This design was run with a modified .lib file in place of the original IHP SG13G2 PDK's. Gate delays, capacitances and power were changed (see the excerpt below), so these are not the results of the original IHP SG13G2. The PDK's .lef, .gds and wire RC files are unchanged.

**src/rtl/fetch_pkg.sv**
```systemverilog
// Shared constants and state type for the dual-issue fetch sequencer.
// A bubble bundle is two NOP words; fetch advances one 8-byte bundle per step.
package fetch_pkg;

  localparam logic [31:0] NOP_INST      = {3'b111, 29'b0};
  localparam logic [63:0] BUBBLE_BUNDLE = {NOP_INST, NOP_INST};
  localparam int unsigned FETCH_STEP    = 8;

  typedef enum logic [1:0] {
    BOOT = 2'd0,
    RUN  = 2'd1,
    HALT = 2'd2
  } fetch_state_t;

endpackage

```
**src/rtl/sat_counter.sv**
```systemverilog
// Event counter that sticks at all-ones instead of wrapping.
// Cleared by the asynchronous active-high reset.
module sat_counter #(
  parameter int CNT_W = 32
) (
  input  logic             clk,
  input  logic             rst,
  input  logic             inc,
  output logic [CNT_W-1:0] count
);

  logic [CNT_W-1:0] r_count;

  always_ff @(posedge clk or posedge rst) begin
    if (rst) begin
      r_count <= '0;
    end else if (inc && (r_count != '1)) begin
      r_count <= r_count + CNT_W'(1);
    end
  end

  assign count = r_count;

endmodule

```
**src/rtl/fetch_ctrl.sv**
```systemverilog
// Fetch sequencer: owns the fetch PC, addresses the 1-cycle BRAM and hands one
// 64-bit bundle per cycle to decode, handling hold, redirect, halt and boot.
module fetch_ctrl
  import fetch_pkg::*;
#(
  parameter int             PC_W     = 32,
  parameter logic [PC_W-1:0] RESET_PC = '0,
  parameter int             CNT_W    = 32
) (
  input  logic             clk,
  input  logic             rst,
  input  logic             interlock,
  input  logic             fetch_stall,
  input  logic             redirect_valid,
  input  logic [PC_W-1:0]  redirect_pc,
  input  logic             halt_req,
  output logic [PC_W-1:0]  mem_addr,
  input  logic [63:0]      mem_dout,
  output logic [63:0]      inst_out,
  output logic [PC_W-1:0]  pc_out,
  output logic             inst_valid,
  output logic [CNT_W-1:0] stall_cnt,
  output logic [CNT_W-1:0] redirect_cnt
);

  fetch_state_t    r_state;
  logic [PC_W-1:0] r_f_pc;
  logic            r_odd_mask;

  logic            w_advance;
  logic            w_running;
  logic [PC_W-1:0] w_redirect_addr;
  logic [PC_W-1:0] w_next_seq;
  logic [PC_W-1:0] w_mem_addr;
  logic            w_stall_inc;
  logic            w_unused;

  assign w_advance       = ~fetch_stall & ~interlock;
  assign w_running       = (r_state == RUN);
  assign w_redirect_addr = {redirect_pc[PC_W-1:3], 3'b000};
  assign w_next_seq      = r_f_pc + PC_W'(FETCH_STEP);
  assign w_unused        = ^redirect_pc[1:0];

  // Holding re-reads f_pc so the BRAM keeps returning the same bundle.
  always_comb begin
    w_mem_addr = r_f_pc;
    if (redirect_valid) begin
      w_mem_addr = w_redirect_addr;
    end else if (w_running && w_advance) begin
      w_mem_addr = w_next_seq;
    end
  end

  always_ff @(posedge clk or posedge rst) begin
    if (rst) begin
      r_state    <= BOOT;
      r_f_pc     <= RESET_PC;
      r_odd_mask <= 1'b0;
    end else begin
      r_f_pc <= w_mem_addr;
      if (redirect_valid) begin
        r_odd_mask <= redirect_pc[2];
      end else if (w_advance) begin
        r_odd_mask <= 1'b0;
      end
      case (r_state)
        BOOT:    r_state <= RUN;
        RUN:     if (!redirect_valid && w_advance && halt_req) r_state <= HALT;
        HALT:    if (redirect_valid) r_state <= RUN;
        default: r_state <= BOOT;
      endcase
    end
  end

  // An odd-slot redirect target squashes the older slot of its bundle.
  assign mem_addr   = w_mem_addr;
  assign pc_out     = r_f_pc;
  assign inst_valid = w_running;
  assign inst_out   = !w_running ? BUBBLE_BUNDLE :
                      r_odd_mask ? {NOP_INST, mem_dout[31:0]} : mem_dout;

  assign w_stall_inc = w_running & ~w_advance & ~redirect_valid;

  sat_counter #(.CNT_W(CNT_W)) u_stall_cnt (
    .clk   (clk),
    .rst   (rst),
    .inc   (w_stall_inc),
    .count (stall_cnt)
  );

  sat_counter #(.CNT_W(CNT_W)) u_redirect_cnt (
    .clk   (clk),
    .rst   (rst),
    .inc   (redirect_valid),
    .count (redirect_cnt)
  );

endmodule

```
**config.mk**
```make
export PLATFORM = ihp-sg13g2
export DESIGN_NAME = fetch_ctrl
export DESIGN_NICKNAME = d
export VERILOG_FILES = /design/src/rtl/fetch_pkg.sv /design/src/rtl/sat_counter.sv /design/src/rtl/fetch_ctrl.sv
export SDC_FILE = /design/constraint.sdc
export NUM_CORES = 1
export LEC_CHECK = 0
export BUFFER_PORTS_ARGS = -buffer_cell sg13g2_buf_4
export CELL_PAD_IN_SITES_DETAIL_PLACEMENT = 1
export CELL_PAD_IN_SITES_GLOBAL_PLACEMENT = 2
export CORE_UTILIZATION = 31
export DETAILED_ROUTE_END_ITERATION = 12
export LIB_FILES = /design/modified/sg13g2_stdcell_typ_1p20V_25C.lib
export PLACE_DENSITY = 0.95
export SYNTH_ARGS = -nofsm -noshare
export SYNTH_HDL_FRONTEND = slang
export SYNTH_SLANG_ARGS = --single-unit
```
**constraint.sdc**
```tcl
create_clock -name clk -period 8.05 [get_ports clk]
set_input_delay 1.61 -clock clk [delete_from_list [all_inputs] [get_ports clk]]
set_output_delay 1.61 -clock clk [all_outputs]
set_load 0.01 [all_outputs]
```
**ihp-sg13g2_excerpts/config.mk**
```make
# Some lines of ihp-sg13g2/config.mk
# A value set with ?= is a default, which the design's own settings replace.
export DONT_USE_CELLS += \
sg13g2_lgcp_1 \
sg13g2_sighold \
sg13g2_slgcp_1 \
sg13g2_dfrbp_2
export IO_PLACER_V ?= Metal2
export IO_PLACER_H ?= Metal3
export CORE_MARGIN ?= 17.5
export PLACE_DENSITY ?= 0.65
export MIN_ROUTING_LAYER    ?= Metal2
export MAX_ROUTING_LAYER    ?= Metal5
```
**ihp-sg13g2_excerpts/tech.lef**
```lef
# Some lines of ihp-sg13g2/lef/sg13g2_tech.lef
LAYER Metal2
  TYPE ROUTING ;
  DIRECTION VERTICAL ;
  PITCH 0.48 ;
  WIDTH 0.20 ;
END Metal2
LAYER Metal3
  TYPE ROUTING ;
  DIRECTION HORIZONTAL ;
  PITCH 0.42 ;
  WIDTH 0.20 ;
END Metal3
LAYER Metal4
  TYPE ROUTING ;
  DIRECTION VERTICAL ;
  PITCH 0.48 ;
  WIDTH 0.20 ;
END Metal4
LAYER Metal5
  TYPE ROUTING ;
  DIRECTION HORIZONTAL ;
  PITCH 0.42 ;
  WIDTH 0.20 ;
END Metal5
# Some lines of ihp-sg13g2/lef/sg13g2_stdcell.lef
SITE CoreSite
  CLASS CORE ;
  SIZE 0.48 BY 3.78 ;
END CoreSite
```
**ihp-sg13g2_excerpts/setRC.tcl**
```tcl
# Some lines of ihp-sg13g2/setRC.tcl
# kohm/um and pF/um, for estimates until the routed wires are extracted.
set_layer_rc -layer Metal2 -resistance 2.53519E-03 -capacitance 1.69121E-04
set_layer_rc -layer Metal3 -resistance 1.54329E-03 -capacitance 1.82832E-04
set_layer_rc -layer Metal4 -resistance 6.31424E-04 -capacitance 1.66454E-04
set_layer_rc -layer Metal5 -resistance 6.84051E-04 -capacitance 8.57431E-05
set_wire_rc -signal -resistance 2.07259E-03 -capacitance 1.73072E-04
set_wire_rc -clock -resistance 2.48603E-03 -capacitance 1.44812E-04
```
**ihp-sg13g2_excerpts/modified/cells.lib**
```liberty
/* modified .lib (not the original values) */
/* Excerpt of the modified library that the flow read. Cells: for some kinds of gate, the type with
   the most total area after synthesis of the first run. Some cells of the worst setup path after
   synthesis of the first run are included. Some of that path's arcs have their delay table, with
   only the index points near the path's slews and loads. Of an arc's conditions, only those that
   set its delay on the path are kept. Further tables are examples, with their first few index
   points only. Other cells, attributes and tables are omitted. */
/* /design/modified/sg13g2_stdcell_typ_1p20V_25C.lib (modified) */
library (sg13g2_stdcell_typ_1p20V_25C) {
  delay_model : table_lookup;
  capacitive_load_unit (1,pf);
  leakage_power_unit : "1pW";
  time_unit : "1ns";
  voltage_unit : "1V";
  input_threshold_pct_fall : 50;
  input_threshold_pct_rise : 50;
  nom_voltage : 1.2;
  output_threshold_pct_fall : 50;
  output_threshold_pct_rise : 50;
  slew_lower_threshold_pct_fall : 20;
  slew_lower_threshold_pct_rise : 20;
  slew_upper_threshold_pct_fall : 80;
  slew_upper_threshold_pct_rise : 80;
  power_lut_template (POWER_7x7ds1) {
    variable_1 : input_transition_time;
    variable_2 : total_output_net_capacitance;
  }
  lu_table_template (TIMING_DELAY_7x7ds1) {
    variable_1 : input_net_transition;
    variable_2 : total_output_net_capacitance;
  }
  power_lut_template (passive_POWER_7x1ds1) {
    variable_1 : input_transition_time;
  }
  cell (sg13g2_a21oi_1) {
    area : 9.072;
    cell_leakage_power : 135.083;
    pin (Y) {
      direction : "output";
      function : "!((A1*A2)+B1)";
      timing () {
        related_pin : "A1";
        timing_sense : negative_unate;
        timing_type : combinational;
        cell_rise (TIMING_DELAY_7x7ds1) {
          index_1 ("0.0186, 0.0966");
          index_2 ("0.001, 0.0234, 0.039");
          values ( \
            "0.0637979, 0.243036, 0.365481", \
            "0.098801, 0.28718, 0.410202" \
          );
        }
      }
    }
    pin (A1) {
      direction : "input";
      capacitance : 0.00316462;
    }
    pin (A2) {
      direction : "input";
      capacitance : 0.00320196;
    }
    pin (B1) {
      direction : "input";
      capacitance : 0.0030222;
    }
  }
  cell (sg13g2_and2_1) {
    area : 9.072;
    cell_leakage_power : 114.216;
    pin (X) {
      direction : "output";
      function : "(A*B)";
      timing () {
        related_pin : "A";
        timing_sense : positive_unate;
        timing_type : combinational;
        cell_rise (TIMING_DELAY_7x7ds1) {
          index_1 ("0.0186, 0.0966, 0.174");
          index_2 ("0.001, 0.0234, 0.039");
          values ( \
            "0.079557, 0.162098, 0.214542", \
            "0.118185, 0.201894, 0.254246", \
            "0.143533, 0.228234, 0.280858" \
          );
        }
      }
      internal_power () {
        related_pin : "B";
        rise_power (POWER_7x7ds1) {
          index_1 ("0.0186, 0.0966, 0.174");
          index_2 ("0.001, 0.0234");
          values ( \
            "0.0122373, 0.0128675", \
            "0.0118512, 0.0124154", \
            "0.0117809, 0.0122512" \
          );
        }
      }
    }
    pin (A) {
      direction : "input";
      capacitance : 0.0030765;
    }
    pin (B) {
      direction : "input";
      capacitance : 0.00306871;
    }
  }
  cell (sg13g2_buf_1) {
    area : 7.2576;
    cell_leakage_power : 77.2219;
    pin (X) {
      direction : "output";
      function : "A";
      timing () {
        related_pin : "A";
        timing_sense : positive_unate;
        timing_type : combinational;
        cell_fall (TIMING_DELAY_7x7ds1) {
          index_1 ("0.0966, 0.174");
          index_2 ("0.0234, 0.039");
          values ( \
            "0.282851, 0.352399", \
            "0.325293, 0.395059" \
          );
        }
      }
    }
    pin (A) {
      direction : "input";
      capacitance : 0.00269343;
    }
  }
  cell (sg13g2_dfrbpq_1) {
    area : 48.9888;
    cell_leakage_power : 433.939;
    pin (Q) {
      direction : "output";
      function : "IQ";
      timing () {
        related_pin : "CLK";
        timing_sense : non_unate;
        timing_type : rising_edge;
        cell_rise (TIMING_DELAY_7x7ds1) {
          index_1 ("0.0186, 0.0966, 0.174");
          index_2 ("0.001, 0.0234");
          values ( \
            "0.218837, 0.310178", \
            "0.271436, 0.363583", \
            "0.307373, 0.39935" \
          );
        }
      }
    }
    pin (CLK) {
      direction : "input";
      capacitance : 0.00252041;
      internal_power () {
        rise_power (passive_POWER_7x1ds1) {
          index_1 ("0.0186, 0.0966, 0.174");
          values ( \
            "0.0186691, 0.0180162, 0.0180609" \
          );
        }
      }
    }
    pin (D) {
      direction : "input";
      capacitance : 0.00129185;
    }
    pin (RESET_B) {
      direction : "input";
      capacitance : 0.00462886;
    }
    ff (IQ,IQN) {
      clear : "RESET_B'";
      clocked_on : "CLK";
      next_state : "D";
    }
  }
  cell (sg13g2_inv_1) {
    area : 5.4432;
    cell_leakage_power : 88.2045;
    pin (Y) {
      direction : "output";
      function : "!(A)";
      timing () {
        related_pin : "A";
        timing_sense : negative_unate;
        timing_type : combinational;
        cell_rise (TIMING_DELAY_7x7ds1) {
          index_1 ("0.0186, 0.0966, 0.174");
          index_2 ("0.001, 0.0234");
          values ( \
            "0.0285849, 0.118007", \
            "0.0553684, 0.177057", \
            "0.0687484, 0.223832" \
          );
        }
      }
    }
    pin (A) {
      direction : "input";
      capacitance : 0.00283878;
    }
  }
  cell (sg13g2_mux2_1) {
    area : 18.144;
    cell_leakage_power : 357.192;
    pin (X) {
      direction : "output";
      function : "(!S*A0)+(S*A1)";
      timing () {
        related_pin : "A0";
        timing_sense : positive_unate;
        timing_type : combinational;
        cell_rise (TIMING_DELAY_7x7ds1) {
          index_1 ("0.0186, 0.0966, 0.174");
          index_2 ("0.001, 0.0234");
          values ( \
            "0.0855388, 0.162", \
            "0.12399, 0.200812", \
            "0.150155, 0.227944" \
          );
        }
      }
    }
    pin (A0) {
      direction : "input";
      capacitance : 0.00336447;
    }
    pin (A1) {
      direction : "input";
      capacitance : 0.00349038;
    }
    pin (S) {
      direction : "input";
      capacitance : 0.00611088;
    }
  }
  cell (sg13g2_nand2_1) {
    area : 7.2576;
    cell_leakage_power : 116.181;
    pin (Y) {
      direction : "output";
      function : "!(A*B)";
    }
    pin (A) {
      direction : "input";
      capacitance : 0.00354969;
    }
    pin (B) {
      direction : "input";
      capacitance : 0.00366309;
    }
  }
  cell (sg13g2_nand3_1) {
    area : 9.072;
    pin (Y) {
      direction : "output";
      function : "!(A*B*C)";
      timing () {
        related_pin : "B";
        timing_sense : negative_unate;
        timing_type : combinational;
        cell_fall (TIMING_DELAY_7x7ds1) {
          index_1 ("0.174, 0.3294, 0.6408");
          index_2 ("0.001, 0.0234");
          values ( \
            "0.117653, 0.310625", \
            "0.145841, 0.376403", \
            "0.184901, 0.482741" \
          );
        }
      }
    }
    pin (A) {
      direction : "input";
      capacitance : 0.00354212;
    }
    pin (B) {
      direction : "input";
      capacitance : 0.00370167;
    }
    pin (C) {
      direction : "input";
      capacitance : 0.00366438;
    }
  }
  cell (sg13g2_nor2_2) {
    area : 10.8864;
    pin (Y) {
      direction : "output";
      function : "!(A+B)";
      timing () {
        related_pin : "A";
        timing_sense : negative_unate;
        timing_type : combinational;
        cell_rise (TIMING_DELAY_7x7ds1) {
          index_1 ("0.0186, 0.0966");
          index_2 ("0.001, 0.0234, 0.039, 0.0648");
          values ( \
            "0.0736679, 0.1986, 0.283417, 0.423071", \
            "0.117302, 0.255999, 0.342305, 0.48275" \
          );
        }
      }
    }
    pin (A) {
      direction : "input";
      capacitance : 0.00591939;
    }
    pin (B) {
      direction : "input";
      capacitance : 0.00571641;
    }
  }
  cell (sg13g2_nor4_1) {
    area : 10.8864;
    cell_leakage_power : 100.759;
    pin (Y) {
      direction : "output";
      function : "!(A+B+C+D)";
      timing () {
        related_pin : "B";
        timing_sense : negative_unate;
        timing_type : combinational;
        cell_rise (TIMING_DELAY_7x7ds1) {
          index_1 ("0.174, 0.3294, 0.6408");
          index_2 ("0.001, 0.0234, 0.039");
          values ( \
            "0.285727, 0.794958, 1.13946", \
            "0.329935, 0.869937, 1.21608", \
            "0.385239, 1.0037, 1.36584" \
          );
        }
      }
    }
    pin (A) {
      direction : "input";
      capacitance : 0.00304648;
    }
    pin (B) {
      direction : "input";
      capacitance : 0.00306306;
    }
    pin (C) {
      direction : "input";
      capacitance : 0.00303178;
    }
    pin (D) {
      direction : "input";
      capacitance : 0.00288924;
    }
  }
  cell (sg13g2_o21ai_1) {
    area : 9.072;
    cell_leakage_power : 140.57;
    pin (Y) {
      direction : "output";
      function : "!((A1+A2)*B1)";
      timing () {
        related_pin : "A2";
        timing_sense : negative_unate;
        timing_type : combinational;
        cell_fall (TIMING_DELAY_7x7ds1) {
          index_1 ("0.0966, 0.174, 0.3294");
          index_2 ("0.001, 0.0234");
          values ( \
            "0.0825866, 0.222738", \
            "0.0993581, 0.260901", \
            "0.119198, 0.322356" \
          );
        }
      }
    }
    pin (A1) {
      direction : "input";
      capacitance : 0.00384357;
    }
    pin (A2) {
      direction : "input";
      capacitance : 0.00380828;
    }
    pin (B1) {
      direction : "input";
      capacitance : 0.00365898;
    }
  }
  cell (sg13g2_or2_1) {
    area : 9.072;
    cell_leakage_power : 93.0649;
    pin (X) {
      direction : "output";
      function : "(A+B)";
      timing () {
        related_pin : "A";
        timing_sense : positive_unate;
        timing_type : combinational;
        cell_rise (TIMING_DELAY_7x7ds1) {
          index_1 ("0.0186, 0.0966, 0.174");
          index_2 ("0.001, 0.0234");
          values ( \
            "0.108224, 0.234895", \
            "0.179578, 0.307254", \
            "0.225594, 0.354939" \
          );
        }
      }
    }
    pin (A) {
      direction : "input";
      capacitance : 0.00204906;
    }
    pin (B) {
      direction : "input";
      capacitance : 0.00190661;
    }
  }
  cell (sg13g2_xnor2_1) {
    area : 14.5152;
    cell_leakage_power : 253.197;
    pin (Y) {
      direction : "output";
      function : "!(A^B)";
      timing () {
        related_pin : "B";
        timing_sense : positive_unate;
        timing_type : combinational;
        when : "A";
        cell_rise (TIMING_DELAY_7x7ds1) {
          index_1 ("0.174, 0.3294, 0.6408");
          index_2 ("0.001, 0.0234");
          values ( \
            "0.237274, 0.372263", \
            "0.296074, 0.435932", \
            "0.377963, 0.530886" \
          );
        }
      }
      internal_power () {
        related_pin : "B";
        rise_power (POWER_7x7ds1) {
          index_1 ("0.0186, 0.0966, 0.174");
          index_2 ("0.001, 0.0234, 0.039");
          values ( \
            "0.00978423, 0.00974357, 0.00952159", \
            "0.00936949, 0.0095634, 0.00951628", \
            "0.00937635, 0.00958054, 0.00951291" \
          );
        }
      }
    }
    pin (A) {
      direction : "input";
      capacitance : 0.00573423;
    }
    pin (B) {
      direction : "input";
      capacitance : 0.00519008;
    }
  }
}
```
# results with the modified .lib
Word level (Yosys, flattened, before mapping):

Index checks and enable logic that the tools add are counted.

* flip-flop bits (word level): 99
* output and inout bits: 193

* add/subtract/negate cells: 3
* equal/unequal tests: 6
* mux-type cells: 9
* bitwise gates (word level): 7
* reduce and logical (&&, ||, !) cells: 9

Operators by type and width (count)
* two-way mux 64 bit: 2
* adder 32 x 1 -> 32 bit, second input constant: 2
* two-way mux 32 bit: 2
* != test 32 bit, second input constant: 2
* adder 32 x 4 -> 32 bit, second input constant: 1
* one-hot mux 2 bit (3 select lines): 1
* logical AND 1 bit: 5
* two-way mux 2 bit: 2
* NOT 1 bit: 4
* AND 1 bit: 3
* == test 2 x 1 -> 1 bit, second input constant: 1
* == test 2 bit, second input constant: 1
* logical NOT 2 bit: 1
* two-way mux 1 bit: 2
* != test 2 x 1 -> 1 bit, second input constant: 1
* != test 2 bit, second input constant: 1
* AND reduction 2 bit: 1
* nonzero test 2 bit: 1
* logical NOT 1 bit: 1

Depth between registers and ports, before layout:

Gate-level depths: netlist of the first run.

* word-level depth: 6
* depth in mapped cells: 7

Hierarchy:

Synthesis of the first run repeated with hierarchy kept, for this count alone.

* cell total of the unflattened synthesis: 601
* area, all modules: 9999.1 um^2

By module, submodules not included
* sat_counter: instances 2, cells each 160, area an instance 2870.4 um^2, sequential area each 1567.6 um^2
* fetch_ctrl: instances 1, cells each 281, area an instance 4258.4 um^2, sequential area each 1714.6 um^2

Least setup slack after synthesis of the first run:

Ideal clock, no wire load.

* kind: input -> output
* start: input interlock
* end: output mem_addr[26]
* arrival time: 3.278 ns
* setup slack: 3.162 ns
* stages on the path: 6
* buffers on the path: 1
* cells stage by stage: nor2_2 nand3_1 buf_1 nor4_1 xnor2_1 o21ai_1

* longest elaborated chain between the ends: 5

RTL lines
* start: declaration: RTL line fetch_ctrl.sv:12 `input logic interlock,`
* NOT 1 bit: RTL line fetch_ctrl.sv:38 `assign w_advance = ~fetch_stall & ~interlock;`
* AND 1 bit: RTL line fetch_ctrl.sv:38
* logical AND 1 bit: RTL line fetch_ctrl.sv:49 `end else if (w_running && w_advance) begin`
* two-way mux 32 bit: RTL line fetch_ctrl.sv:49
* two-way mux 32 bit: RTL line fetch_ctrl.sv:47 `if (redirect_valid) begin`
* end: declaration: RTL line fetch_ctrl.sv:17 `output logic [PC_W-1:0] mem_addr,`

Every way passes these cells.

Final worst setup path of the first run:

* start: input interlock
* end: output mem_addr[30]

The elaborated chain is that of the path after synthesis.

The excerpt's cells in the synthesized netlist of the first run:

Instances and area
* dfrbpq_1: count 99, area of all instances 4849.9 um^2
* xnor2_1: count 52, area of all instances 754.8 um^2
* and2_1: count 68, area of all instances 616.9 um^2
* nand2_1: count 64, area of all instances 464.5 um^2
* o21ai_1: count 38, area of all instances 344.7 um^2
* nand3_1: count 32, area of all instances 290.3 um^2
* nor4_1: count 20, area of all instances 217.7 um^2
* buf_1: count 23, area of all instances 166.9 um^2
* mux2_1: count 9, area of all instances 163.3 um^2
* a21oi_1: count 16, area of all instances 145.2 um^2
* inv_1: count 26, area of all instances 141.5 um^2
* or2_1: count 3, area of all instances 27.2 um^2
* nor2_2: count 1, area of all instances 10.9 um^2
* other types (18): count 126, area of all instances 1417.0 um^2
* all cells: count 577, area of all instances 9610.8 um^2

Cell delays on the worst setup path before layout of the first run:

Ideal clock, no wire load.

* kind: input -> output
* input arrival: 1.6100 ns

Arc by arc
* nor2_2: arc A -> Y, transitions fall -> rise, input transition 0.0000 ns, output load 0.0298 pF, cell delay 0.2194 ns, output arrival 1.8294 ns
* nand3_1: arc B -> Y, transitions rise -> fall, input transition 0.2575 ns, output load 0.0088 pF, cell delay 0.2071 ns, output arrival 2.0365 ns
* buf_1: arc A -> X, transitions fall -> fall, input transition 0.1512 ns, output load 0.0323 pF, cell delay 0.3528 ns, output arrival 2.3893 ns
* nor4_1: arc B -> Y, transitions fall -> rise, input transition 0.2142 ns, output load 0.0052 pF, cell delay 0.3944 ns, output arrival 2.7837 ns
* xnor2_1: arc B -> Y, transitions rise -> rise, input transition 0.3164 ns, output load 0.0040 pF, cell delay 0.3100 ns, output arrival 3.0936 ns
* o21ai_1: arc A2 -> Y, transitions rise -> fall, input transition 0.2162 ns, output load 0.0113 pF, cell delay 0.1842 ns, output arrival 3.2778 ns

* arrival time: 3.2778 ns
* data required time: 6.4400 ns
* setup slack: 3.1622 ns

# results with the modified .lib
==> flow_metrics.py, run 1 <==
metrics = {
    "cells_and_area": {
        "layout-drive-gt1-share_pct": 34.7,
        "n_antenna_cell": 0,
        "regArea_sq_um": 4850,
        "fin_nets": 1001,
        "n_fill_cell": 2045,
        "multiInputGateArea_sq_um": 4390,
        "syn_to_final_growth_pct": 53.5,
    },
    "logic_synthesis": {
        "syn_area_sq_um": 9610,
        "synth.avg_cell_area_sq_um": 16.7,
        "syn_inst": 577,
        "ys.warnings.count": 1,
        "ys_seq_elements": 99,
        "synth-seq-area-share_pct": 50.5,
        "syn-num-nets": 679,
        "yosysUniqueCellTypes": 31,
    },
    "die": {
        "core_area_sq_um": 30500,
        "initial_core_util_pct": 31.5,
        "die_h_microns": 211,
        "rows": 46,
        "die_area_sq_um": 44600,
        "ioPinCount": 295,
        "taps": 0,
        "die_width_microns": 211,
    },
    "drt": {
        "vias": 5033,
        "drt-initial-drc-count": 220,
        "drt_first_pass_iters": 4,
        "vias_per_cell": 5.53,
        "totalWireLength_microns": 28600,
        "routedWlPerCell_microns": 31.5,
        "drtAntennaViolNets": 0,
        "drc": 0,
    },
    "worst_setup_path": {
        "r2r-end": "u_stall_cnt.count[20]",
        "arrival_ns": 4.47,
        "cp-startpoint": "interlock",
        "reg2reg_depth": 6,
        "crit_type": "primary input to output pin",
        "cp.required_ns": 6.44,
        "r2r_setup_slack_ns": 5.03,
        "critPathCaptureType": "output pin",
        "cp_max_fo": 8,
        "timing.rr.start": "r_state[1]",
        "path_common_cell": "buf_4",
        "crit_path_top_delay_cell": "nand4_1",
        "crit_chain": "buf_4 > nor2_2 > nand4_1 > buf_1 > nor4_1 > xnor2_1 > o21ai_1 > buf_4",
        "critPathCapture": "mem_addr[30]",
        "crit_path_start_kind": "primary input",
        "critical-path-max-stage-delay_ns": 0.59,
    },
    "grt": {
        "overflow": 0,
        "antenna_found_initial": 0,
        "first_global_vias": 5348,
        "grt_max_degree": 17,
        "track_usage_pct": 8.48,
        "grt_pass1_wl_microns": 42200,
    },
    "clocking": {
        "clk_latency_ns": 0.73,
        "cts_tree": "built",
        "cts_setup_buffers": 0,
        "htreeDepth": 4,
        "clock_path_buffers": 2,
        "cts_resized": 0,
        "cts.sinks": 99,
        "postCtsHoldBufs": 0,
        "root_buffer": "buf_8",
        "cts_buffers": 17,
        "clkTransAtPathRegs_ns": 0.08,
    },
    "timing": {
        "tightest_slew_ns": 0.979,
        "finalSetupViolCount": 0,
        "drv_slew": 0,
        "drv_fanout": 1,
        "skew_ns": 0.0146,
        "timing_hold_violations_final": 0,
        "grt_setup_unrepaired": "no",
        "period_share_pct": 75.5,
        "fmax_mhz": 165,
        "hold-worst-slack_ns": 0.442,
        "period_minus_slack_ns": 6.08,
        "tns_ns": 0,
        "slew_headroom_pct": 61.0,
    },
    "run": {
        "drv_cap": 0,
    },
    "power": {
        "vdd_ir_drop_max_mv": 1.12,
        "leakage_nw": 795,
        "power-per-cell-area_nw_per_um2": 139,
        "p_total_mw": 2.05,
    },
    "worst_hold_path": {
        "hp-class": "flip-flop to flip-flop",
    },
    "placement": {
        "routabilityCongestion": 0.575,
        "dpl.hpwl_microns": 24200,
        "port_buffers": 292,
    },
    "run_status": {
        "violations": "fanout limit",
        "outcome": "finished, violations left",
    },
}
how the worst min path moves through the flow:
stage | slack, ns | to | startpoint | cells past startpoint
after floorplan | 0.37 | r_state[0] | r_state[0] | 1
after global placement | 0.40 | r_state[0] | r_state[0] | 1
after detailed placement | 0.42 | r_state[0] | r_state[0] | 1
after CTS | 0.45 | r_state[0] | r_state[0] | 1
after global routing | 0.48 | r_state[0] | r_state[0] | 1
final | 0.44 | r_state[0] | r_state[0] | 1
where the power goes:
part           switching [mW]  internal [mW]
registers              0.0418           1.21
logic                   0.112          0.167
clock network           0.159          0.360
stage by stage:
step / worst slack [ns] / util, % / instance area (sq um) / instances
after floorplan: 3.16 / - / 9610 / 577
after global placement: 2.05 / 45.5 / 13900 / 880
after detailed placement: 1.93 / 45.5 / 13900 / 880
after CTS: 1.89 / 48.3 / 14700 / 910
after global routing: 1.63 / 48.3 / 14700 / 910
final: 1.97 / 48.3 / 14700 / 910
Yosys cell counts:
cell,number,area [sq um]
or3_1,1,12.7
a22oi_1,1,10.8
and4_1,12,174
buf_1,23,167
nor2b_1,4,36.3
nand2_1,64,464
xor2_1,17,247
a21oi_2,1,14.5
nand4_1,20,218
a21oi_1,16,145
nor2_2,1,10.9
buf_8,1,23.6
or2_1,3,27.2
and2_1,68,617
or4_2,1,16.3
nor4_2,2,43.5
xnor2_1,52,755
and3_1,12,152
inv_1,26,142
nor4_1,20,218
nor2_1,19,138
nand2_2,1,10.9
buf_2,4,36.3
dfrbpq_1,99,4850
nor3_1,18,163
nor3_2,1,16.3
o21ai_1,38,345
a21o_1,1,12.7
mux2_1,9,163
nand3_1,32,290
nand2b_1,10,90.7
flip-flops by register name, summed over array words and instances (netlist names):
| register | flops |
|---|---|
| r_odd_mask | 1 |
| u_stall_cnt.count | 32 |
| pc_out | 32 |
| r_state | 2 |
| u_redirect_cnt.count | 32 |
cell families after synthesis:
group | after synthesis | share of synthesized area, %
DFF | 99 | 50.5
AOI/OAI and AO/OA | 57 | 5.49
muxes | 9 | 1.70
and+or+nand+nor | 289 | 28.1
xor gates and xnor gates | 69 | 10.4
buffers and inverters | 54 | 3.83
layer usage:
layer / up-vias / GRT usage, % / wire [microns]
Metal4: 0 / 0 / 162
Metal3: 35 / 14.6 / 14100
Metal5: - / 0 / 0
Metal2: 2306 / 19.9 / 14400
Metal1: 2692 / - / -
layout by cell type, fill, tap and decap left out, types with 20 or more instances in the layout:
master and instances:
and2_1 68, buf_1 52, buf_4 292, dfrbpq_1 99
inv_1 26, nand2_1 64, nand3_1 32, nand4_1 20
nor4_1 20, o21ai_1 38, xnor2_1 52
critical path: cells and delay by family:
kind,cells,cell delay (ns)
and+or+nand+nor,3,1.39
buffers and inverters,3,0.93
xor gates and xnor gates,1,0.28
AOI/OAI and AO/OA,1,0.24
layout make-up:
cell class,instances,share of cell area [%]
repair buffers,331,30.7
multi-input cells,424,29.8
flip-flops and latches,99,32.9
inverters,26,0.960
clock buffers,30,5.72
(Power assumes the default switching activity.)
==> inputs of run 2 (changes only) <==
ABC_AREA = 1   (was not set)
CORE_UTILIZATION = 26   (was 31)
PLACE_DENSITY = 0.87   (was 0.95)
clock period = 4.86 ns   (was 8.05 ns; I/O delays follow)
# results with the modified .lib
==> run 2 against run 1 <==
The flow finishes with violations (fanout limit, setup timing); worst hold slack worse by 0.0036 ns; flip-flop and latch count unchanged; first-iteration DRC count is 15% higher; register-to-register slack worse by 6.0 ns; routed wire length is 12% higher; synthesized cell count up 26%; non-clock buffer count grew 74; sequential share of layout area shrank 2.7 points; area after synthesis is 6.8% higher; sequential power grew 62%; total power rose by 79%.
==> flow_metrics.py, run 2 <==
metrics = {
    "die": {
        "die_width_microns": 234,
        "die_area_sq_um": 54600,
        "core_area_sq_um": 39000,
        "taps": 0,
        "die_h_microns": 234,
        "ioPinCount": 295,
        "rows": 52,
        "initial_core_util_pct": 26.4,
    },
    "cells_and_area": {
        "n_antenna_cell": 0,
        "syn_to_final_growth_pct": 56.7,
        "final_common_cell": "buf_4",
        "layout-drive-gt1-share_pct": 31.5,
        "final_core_util_pct": 41.3,
        "fin_nets": 1228,
        "final_cell_mix": "290 x buf_4, 170 x nand2_1, 142 x inv_1",
    },
    "timing": {
        "slew_headroom_pct": 77.9,
        "finalSetupViolCount": 14,
        "hold-worst-slack_ns": 0.439,
        "grt_setup_unrepaired": "yes",
        "tns_ns": -3.80,
        "period_minus_slack_ns": 5.86,
        "skew_ns": 0.00642,
        "fin_ws_ns": -0.998,
        "timing_hold_violations_final": 0,
        "drv_fanout": 1,
        "fmax_mhz": 171,
        "drv_slew": 0,
        "tightest_slew_ns": 0.554,
        "period_share_pct": 121,
    },
    "clocking": {
        "postCtsHoldBufs": 0,
        "cts_tree": "built",
        "cts_buffers": 17,
        "htreeDepth": 4,
        "clk_latency_ns": 0.72,
        "clock_path_buffers": 2,
        "cts.sinks": 99,
        "root_buffer": "buf_8",
        "clkTransAtPathRegs_ns": 0.08,
    },
    "logic_synthesis": {
        "syn-num-nets": 828,
        "syn_area_sq_um": 10300,
        "synth_flop_cell": "dfrbpq_1",
        "yosys.area_share.simple_pct": 26.0,
        "synth_comb_area_leader": "simple AND/OR/NAND/NOR gates",
        "synthTopCellsByCount": "173 x nand2_1, 146 x inv_1, 99 x dfrbpq_1, 57 x o21ai_1, 51 x nand3_1",
        "yosysUniqueCellTypes": 27,
        "yosysTopAreaCell": "dfrbpq_1",
        "ys.warnings.count": 1,
        "muxShareOfSynthArea_pct": 1.41,
        "synth.most_common_cell": "nand2_1",
        "synth_area_leaders": "dfrbpq_1 47%, nand2_1 12%, inv_1 7.7%",
        "synth.avg_cell_area_sq_um": 14.1,
        "syn_inst": 726,
        "synth_xor_area_share_pct": 7.78,
        "synth_compound_area_share_pct": 5.65,
        "synth-seq-area-share_pct": 47.2,
        "synth_top_area_share_pct": 47.2,
        "ys_seq_elements": 99,
    },
    "worst_setup_path": {
        "cp_max_fo": 2,
        "r2r_setup_slack_ns": -1.0,
        "timing.rr.start": "r_state[1]",
        "crit_path_top_delay_cell": "dfrbpq_2",
        "reg2reg_depth": 31,
        "arrival_ns": 6.41,
        "r2r-end": "r_state[1]",
        "crit_type": "flip-flop to flip-flop",
        "path_common_cell": "buf_1",
        "critical-path-max-stage-delay_ns": 0.31,
        "critPathCaptureType": "flip-flop",
        "cp.required_ns": 5.41,
        "crit_path_start_kind": "flip-flop",
    },
    "run_status": {
        "outcome": "finished, violations left",
        "violations": "fanout limit, setup timing",
    },
    "drt": {
        "routedWlPerCell_microns": 28.3,
        "drt-initial-drc-count": 252,
        "drtAntennaViolNets": 0,
        "vias": 5605,
        "vias_per_cell": 4.93,
        "drc": 0,
        "drt_first_pass_iters": 4,
        "totalWireLength_microns": 32200,
    },
    "placement": {
        "dp_slack_ns": -0.478,
        "routabilityCongestion": 0.525,
        "port_buffers": 292,
        "dpl.hpwl_microns": 26900,
    },
    "power": {
        "power-per-cell-area_nw_per_um2": 228,
        "clockPowerShare_pct": 23.4,
        "leakage_nw": 1120,
        "power.share.sequential_pct": 55.3,
        "sw_frac_of_total_pct": 18.4,
        "internal_power_mw": 3.00,
        "pwr-share-comb_pct": 21.3,
        "vdd_ir_drop_max_mv": 3.78,
        "power_switching_mw": 0.676,
    },
    "worst_hold_path": {
        "hold_depth": 2,
        "min_from": "pc_out[2]",
        "hold_end": "pc_out[2]",
        "hp-class": "flip-flop to flip-flop",
    },
    "grt": {
        "grt_max_degree": 17,
        "antenna_found_initial": 0,
        "track_usage_pct": 7.55,
        "overflow": 0,
        "grt_pass1_wl_microns": 46300,
        "first_global_vias": 6018,
    },
    "run": {
        "drv_cap": 0,
    },
}
[run 2: cell count changes after synthesis, moves of 12 or more]
cell	delta
nand2_1	+109
o21ai_1	+19
nor3_1	-16
nor4_1	-20
nand3_1	+19
inv_1	+120
nand2b_1	+21
and2_1	-66
and4_1	-12
and3_1	-12
a21oi_1	-14
[run 2: cell type report]
class	instances	area [sq um]
multi-input cells	450	4230
inverters	153	875
flip-flops and latches	99	4850
clock buffers	30	844
fillers	2840	22900
repair buffers	405	5300
[run 2: worst max-delay path: cells and delay by family (launching register included)]
kind / cells / cell delay (ns)
AOI/OAI and AO/OA: 1 / 0.10
buffers and inverters: 29 / 5.22
DFF: 1 / 0.31
and+or+nand+nor: 1 / 0.06
[run 2: stage by stage]
step           std cells  cell area (sq um)  total power, mW
2_1_floorplan        726              10300             2.35
3_3_place_gp        1067              14800             2.76
3_5_place_dp        1067              14800             2.78
4_1_cts             1104              15800             3.63
5_1_grt             1137              16100             3.80
6_report            1137              16100             3.67
[run 2: repair_timing]
item | CTS | global route
setup endpoints to repair | 14 | 43
resized for setup | 8 | 22
setup buffers | 9 | 50
pin swaps | 11 | 14
[run 2: logic make-up after synthesis]
kind of cell | count (synthesis)
xor+xnor | 55
simple gates | 324
flops | 99
mux | 8
compound gates | 63
buf+inv | 177
[run 2: how the worst max path moves through the flow]
stage / from / endpoint / slack, ns / cells after the start
after floorplan: interlock / mem_addr[21] / -0.08 / 17
after CTS: fetch_stall / mem_addr[21] / -0.29 / 19
after global placement: interlock / mem_addr[21] / -0.39 / 19
after detailed placement: interlock / mem_addr[21] / -0.48 / 19
after global routing: r_state[1] / r_state[1] / -1.33 / 31
final: r_state[1] / r_state[1] / -1.0 / 31
[run 2: power by group through the flow]
stage               logic, mW  clock network [mW]  registers, mW
global route            0.847               0.920           2.03
global placement        0.695                   0           2.07
CTS                     0.713               0.885           2.03
finish                  0.782               0.861           2.03
floorplan               0.271                   0           2.08
detailed placement      0.705                   0           2.07
[run 2: metal layers]
metal	global-route usage, %	vias up	wire length (microns)
Metal1	-	3124	-
Metal5	0	-	0
Metal3	12.8	31	15100
Metal4	0	0	326
Metal2	17.8	2450	16700
==> inputs of run 3 (changes only) <==
ABC_AREA = 0   (was 1)
PLACE_DENSITY = 0.86   (was 0.87)
# results with the modified .lib
==> run 3 against run 2 <==
The flow finishes with violations (fanout limit); largest power group unchanged; fmax increased by 31%; global-route usage barely moved; total power down 7.6%; count of clock-buffer cells in the layout unchanged; cell area down 8.0%; combinational power fell by 41%; critical path type is now primary input to output pin.
==> flow_metrics.py, run 3 (synthesized netlist as in run 1, its figures left out) <==
metrics = {
    "worst_setup_path": {
        "cp_max_fo": 8,
        "r2r_setup_slack_ns": 2.00,
        "critPathBufInv": 3,
        "cp.required_ns": 3.89,
        "timing.rr.start": "u_stall_cnt.count[14]",
        "cp_top_family": "simple AND/OR/NAND/NOR gates",
        "crit_type": "primary input to output pin",
        "crit_path_start_kind": "primary input",
        "crit_chain": "buf_4 > nor2_2 > nand3_1 > buf_1 > nor4_1 > xnor2_1 > o21ai_1 > buf_4",
        "critPathCaptureType": "output pin",
        "crit_path_top_delay_cell": "nand3_1",
        "path_common_cell": "buf_4",
        "reg2reg_depth": 6,
        "arrival_ns": 3.50,
        "r2r-end": "u_stall_cnt.count[25]",
        "critical-path-max-stage-delay_ns": 0.51,
    },
    "drt": {
        "vias": 4980,
        "drc": 0,
        "drt-initial-drc-count": 263,
        "vias_per_cell": 5.42,
        "totalWireLength_microns": 29500,
        "dr_wl_metal3_microns": 14900,
        "wl_metal2_microns": 14400,
        "drtAntennaViolNets": 0,
        "drt_first_pass_iters": 4,
        "routedWlPerCell_microns": 32.1,
        "wl_metal4_microns": 198,
    },
    "power": {
        "sw_frac_of_total_pct": 15.2,
        "power.share.sequential_pct": 61.1,
        "internal_power_mw": 2.88,
        "clockPowerShare_pct": 25.3,
        "p_total_mw": 3.39,
        "leakage_nw": 1060,
        "power_switching_mw": 0.516,
        "pwr-share-comb_pct": 13.6,
        "power-per-cell-area_nw_per_um2": 229,
        "vdd_ir_drop_max_mv": 2.44,
    },
    "die": {
        "die_h_microns": 227,
        "die_width_microns": 227,
        "ioPinCount": 295,
        "die_area_sq_um": 51600,
        "rows": 50,
        "taps": 0,
        "core_area_sq_um": 36300,
        "initial_core_util_pct": 26.5,
    },
    "clocking": {
        "clkTransAtPathRegs_ns": 0.08,
        "clk_latency_ns": 0.72,
        "cts_resized": 0,
        "cts_buffers": 17,
        "root_buffer": "buf_8",
        "clock_path_buffers": 2,
        "postCtsHoldBufs": 0,
        "cts_tree": "built",
        "cts_setup_buffers": 0,
        "htreeDepth": 4,
        "cts.sinks": 99,
    },
    "cells_and_area": {
        "fin_area_sq_um": 14800,
        "fin_nets": 1009,
        "syn_to_final_growth_pct": 54.1,
        "final_cell_mix": "292 x buf_4, 99 x dfrbpq_1, 68 x and2_1",
        "n_antenna_cell": 0,
        "n_fill_cell": 2507,
        "final_common_cell": "buf_4",
        "layout-drive-gt1-share_pct": 34.7,
    },
    "timing": {
        "slew_headroom_pct": 64.9,
        "hold-worst-slack_ns": 0.450,
        "fin_ws_ns": 0.389,
        "period_share_pct": 92.0,
        "tns_ns": 0,
        "drv_slew": 0,
        "tightest_slew_ns": 0.879,
        "skew_ns": 0.00635,
        "timing_hold_violations_final": 0,
        "drv_fanout": 1,
        "grt_setup_unrepaired": "no",
        "fmax_mhz": 224,
        "finalSetupViolCount": 0,
        "period_minus_slack_ns": 4.47,
    },
    "grt": {
        "antenna_found_initial": 0,
        "track_usage_pct": 7.54,
        "first_global_vias": 5423,
        "grt_pass1_wl_microns": 43400,
        "overflow": 0,
        "grt_max_degree": 17,
    },
    "run_status": {
        "violations": "fanout limit",
        "outcome": "finished, violations left",
    },
    "placement": {
        "port_buffers": 292,
        "routabilityCongestion": 0.529,
        "dp_slack_ns": 0.360,
        "placed_area_sq_um": 14000,
        "dpl.hpwl_microns": 25300,
    },
    "worst_hold_path": {
        "hp-class": "flip-flop to flip-flop",
        "hold_end": "r_state[0]",
        "min_from": "r_state[0]",
        "hold_depth": 1,
    },
    "run": {
        "drv_cap": 0,
    },
}
[run 3: cell types whose count changed in the layout (fill, tap and decap cells not counted), sizes merged, moves of 22 or more]
cell	delta
and2	+66
buf	-66
inv	-127
nand2	-109
nand2b	-22
nor4	+22
[run 3: layout make-up]
| type | count | area (sq um) | share of cell area (%) |
|---|---|---|---|
| flip-flops and latches | 99 | 4850 | 32.7 |
| repair buffers | 339 | 4580 | 31.0 |
| multi-input cells | 424 | 4390 | 29.7 |
| inverters | 26 | 142 | 0.955 |
| clock buffers | 30 | 844 | 5.70 |
[run 3: how the worst max path moves through the flow]
stage	end	slack [ns]	depth (start not counted)	from
4_1_cts	mem_addr[14]	0.35	8	interlock
3_5_place_dp	mem_addr[14]	0.36	8	interlock
2_1_floorplan	mem_addr[26]	1.25	6	interlock
5_1_grt	inst_out[28]	0.15	8	r_state[1]
3_3_place_gp	mem_addr[14]	0.41	8	interlock
6_report	mem_addr[14]	0.39	8	interlock
[run 3: through the flow]
stage | cells | utilization, %
after floorplan | 577 | -
after global placement | 888 | 38.5
after detailed placement | 888 | 38.5
after CTS | 918 | 40.8
after global routing | 918 | 40.8
final | 918 | 40.8
[run 3: worst reg2reg max path, stage delays in order, from the launching register on]
cell and delay (ns):
dfrbpq_1 0.39, nand4_1 0.41, nor4_2 0.64, and4_1 0.37, buf_1 0.41, nand3_1 0.22
xnor2_1 0.24
[run 3: metal layers]
layer / part of all wire (%) / GRT usage (%)
Metal5: 0 / 0
Metal4: 0.67 / 0
Metal3: 50 / 13.3
Metal2: 49 / 17.2
[run 3: power groups by stage]
| stage | Combinational, mW | Sequential [mW] | Clock [mW] |
|---|---|---|---|
| 2_1_floorplan | 0.164 | 2.12 | 0 |
| 3_3_place_gp | 0.466 | 2.12 | 0 |
| 3_5_place_dp | 0.471 | 2.12 | 0 |
| 4_1_cts | 0.472 | 2.07 | 0.879 |
| 5_1_grt | 0.499 | 2.08 | 0.916 |
| 6_report | 0.462 | 2.07 | 0.858 |
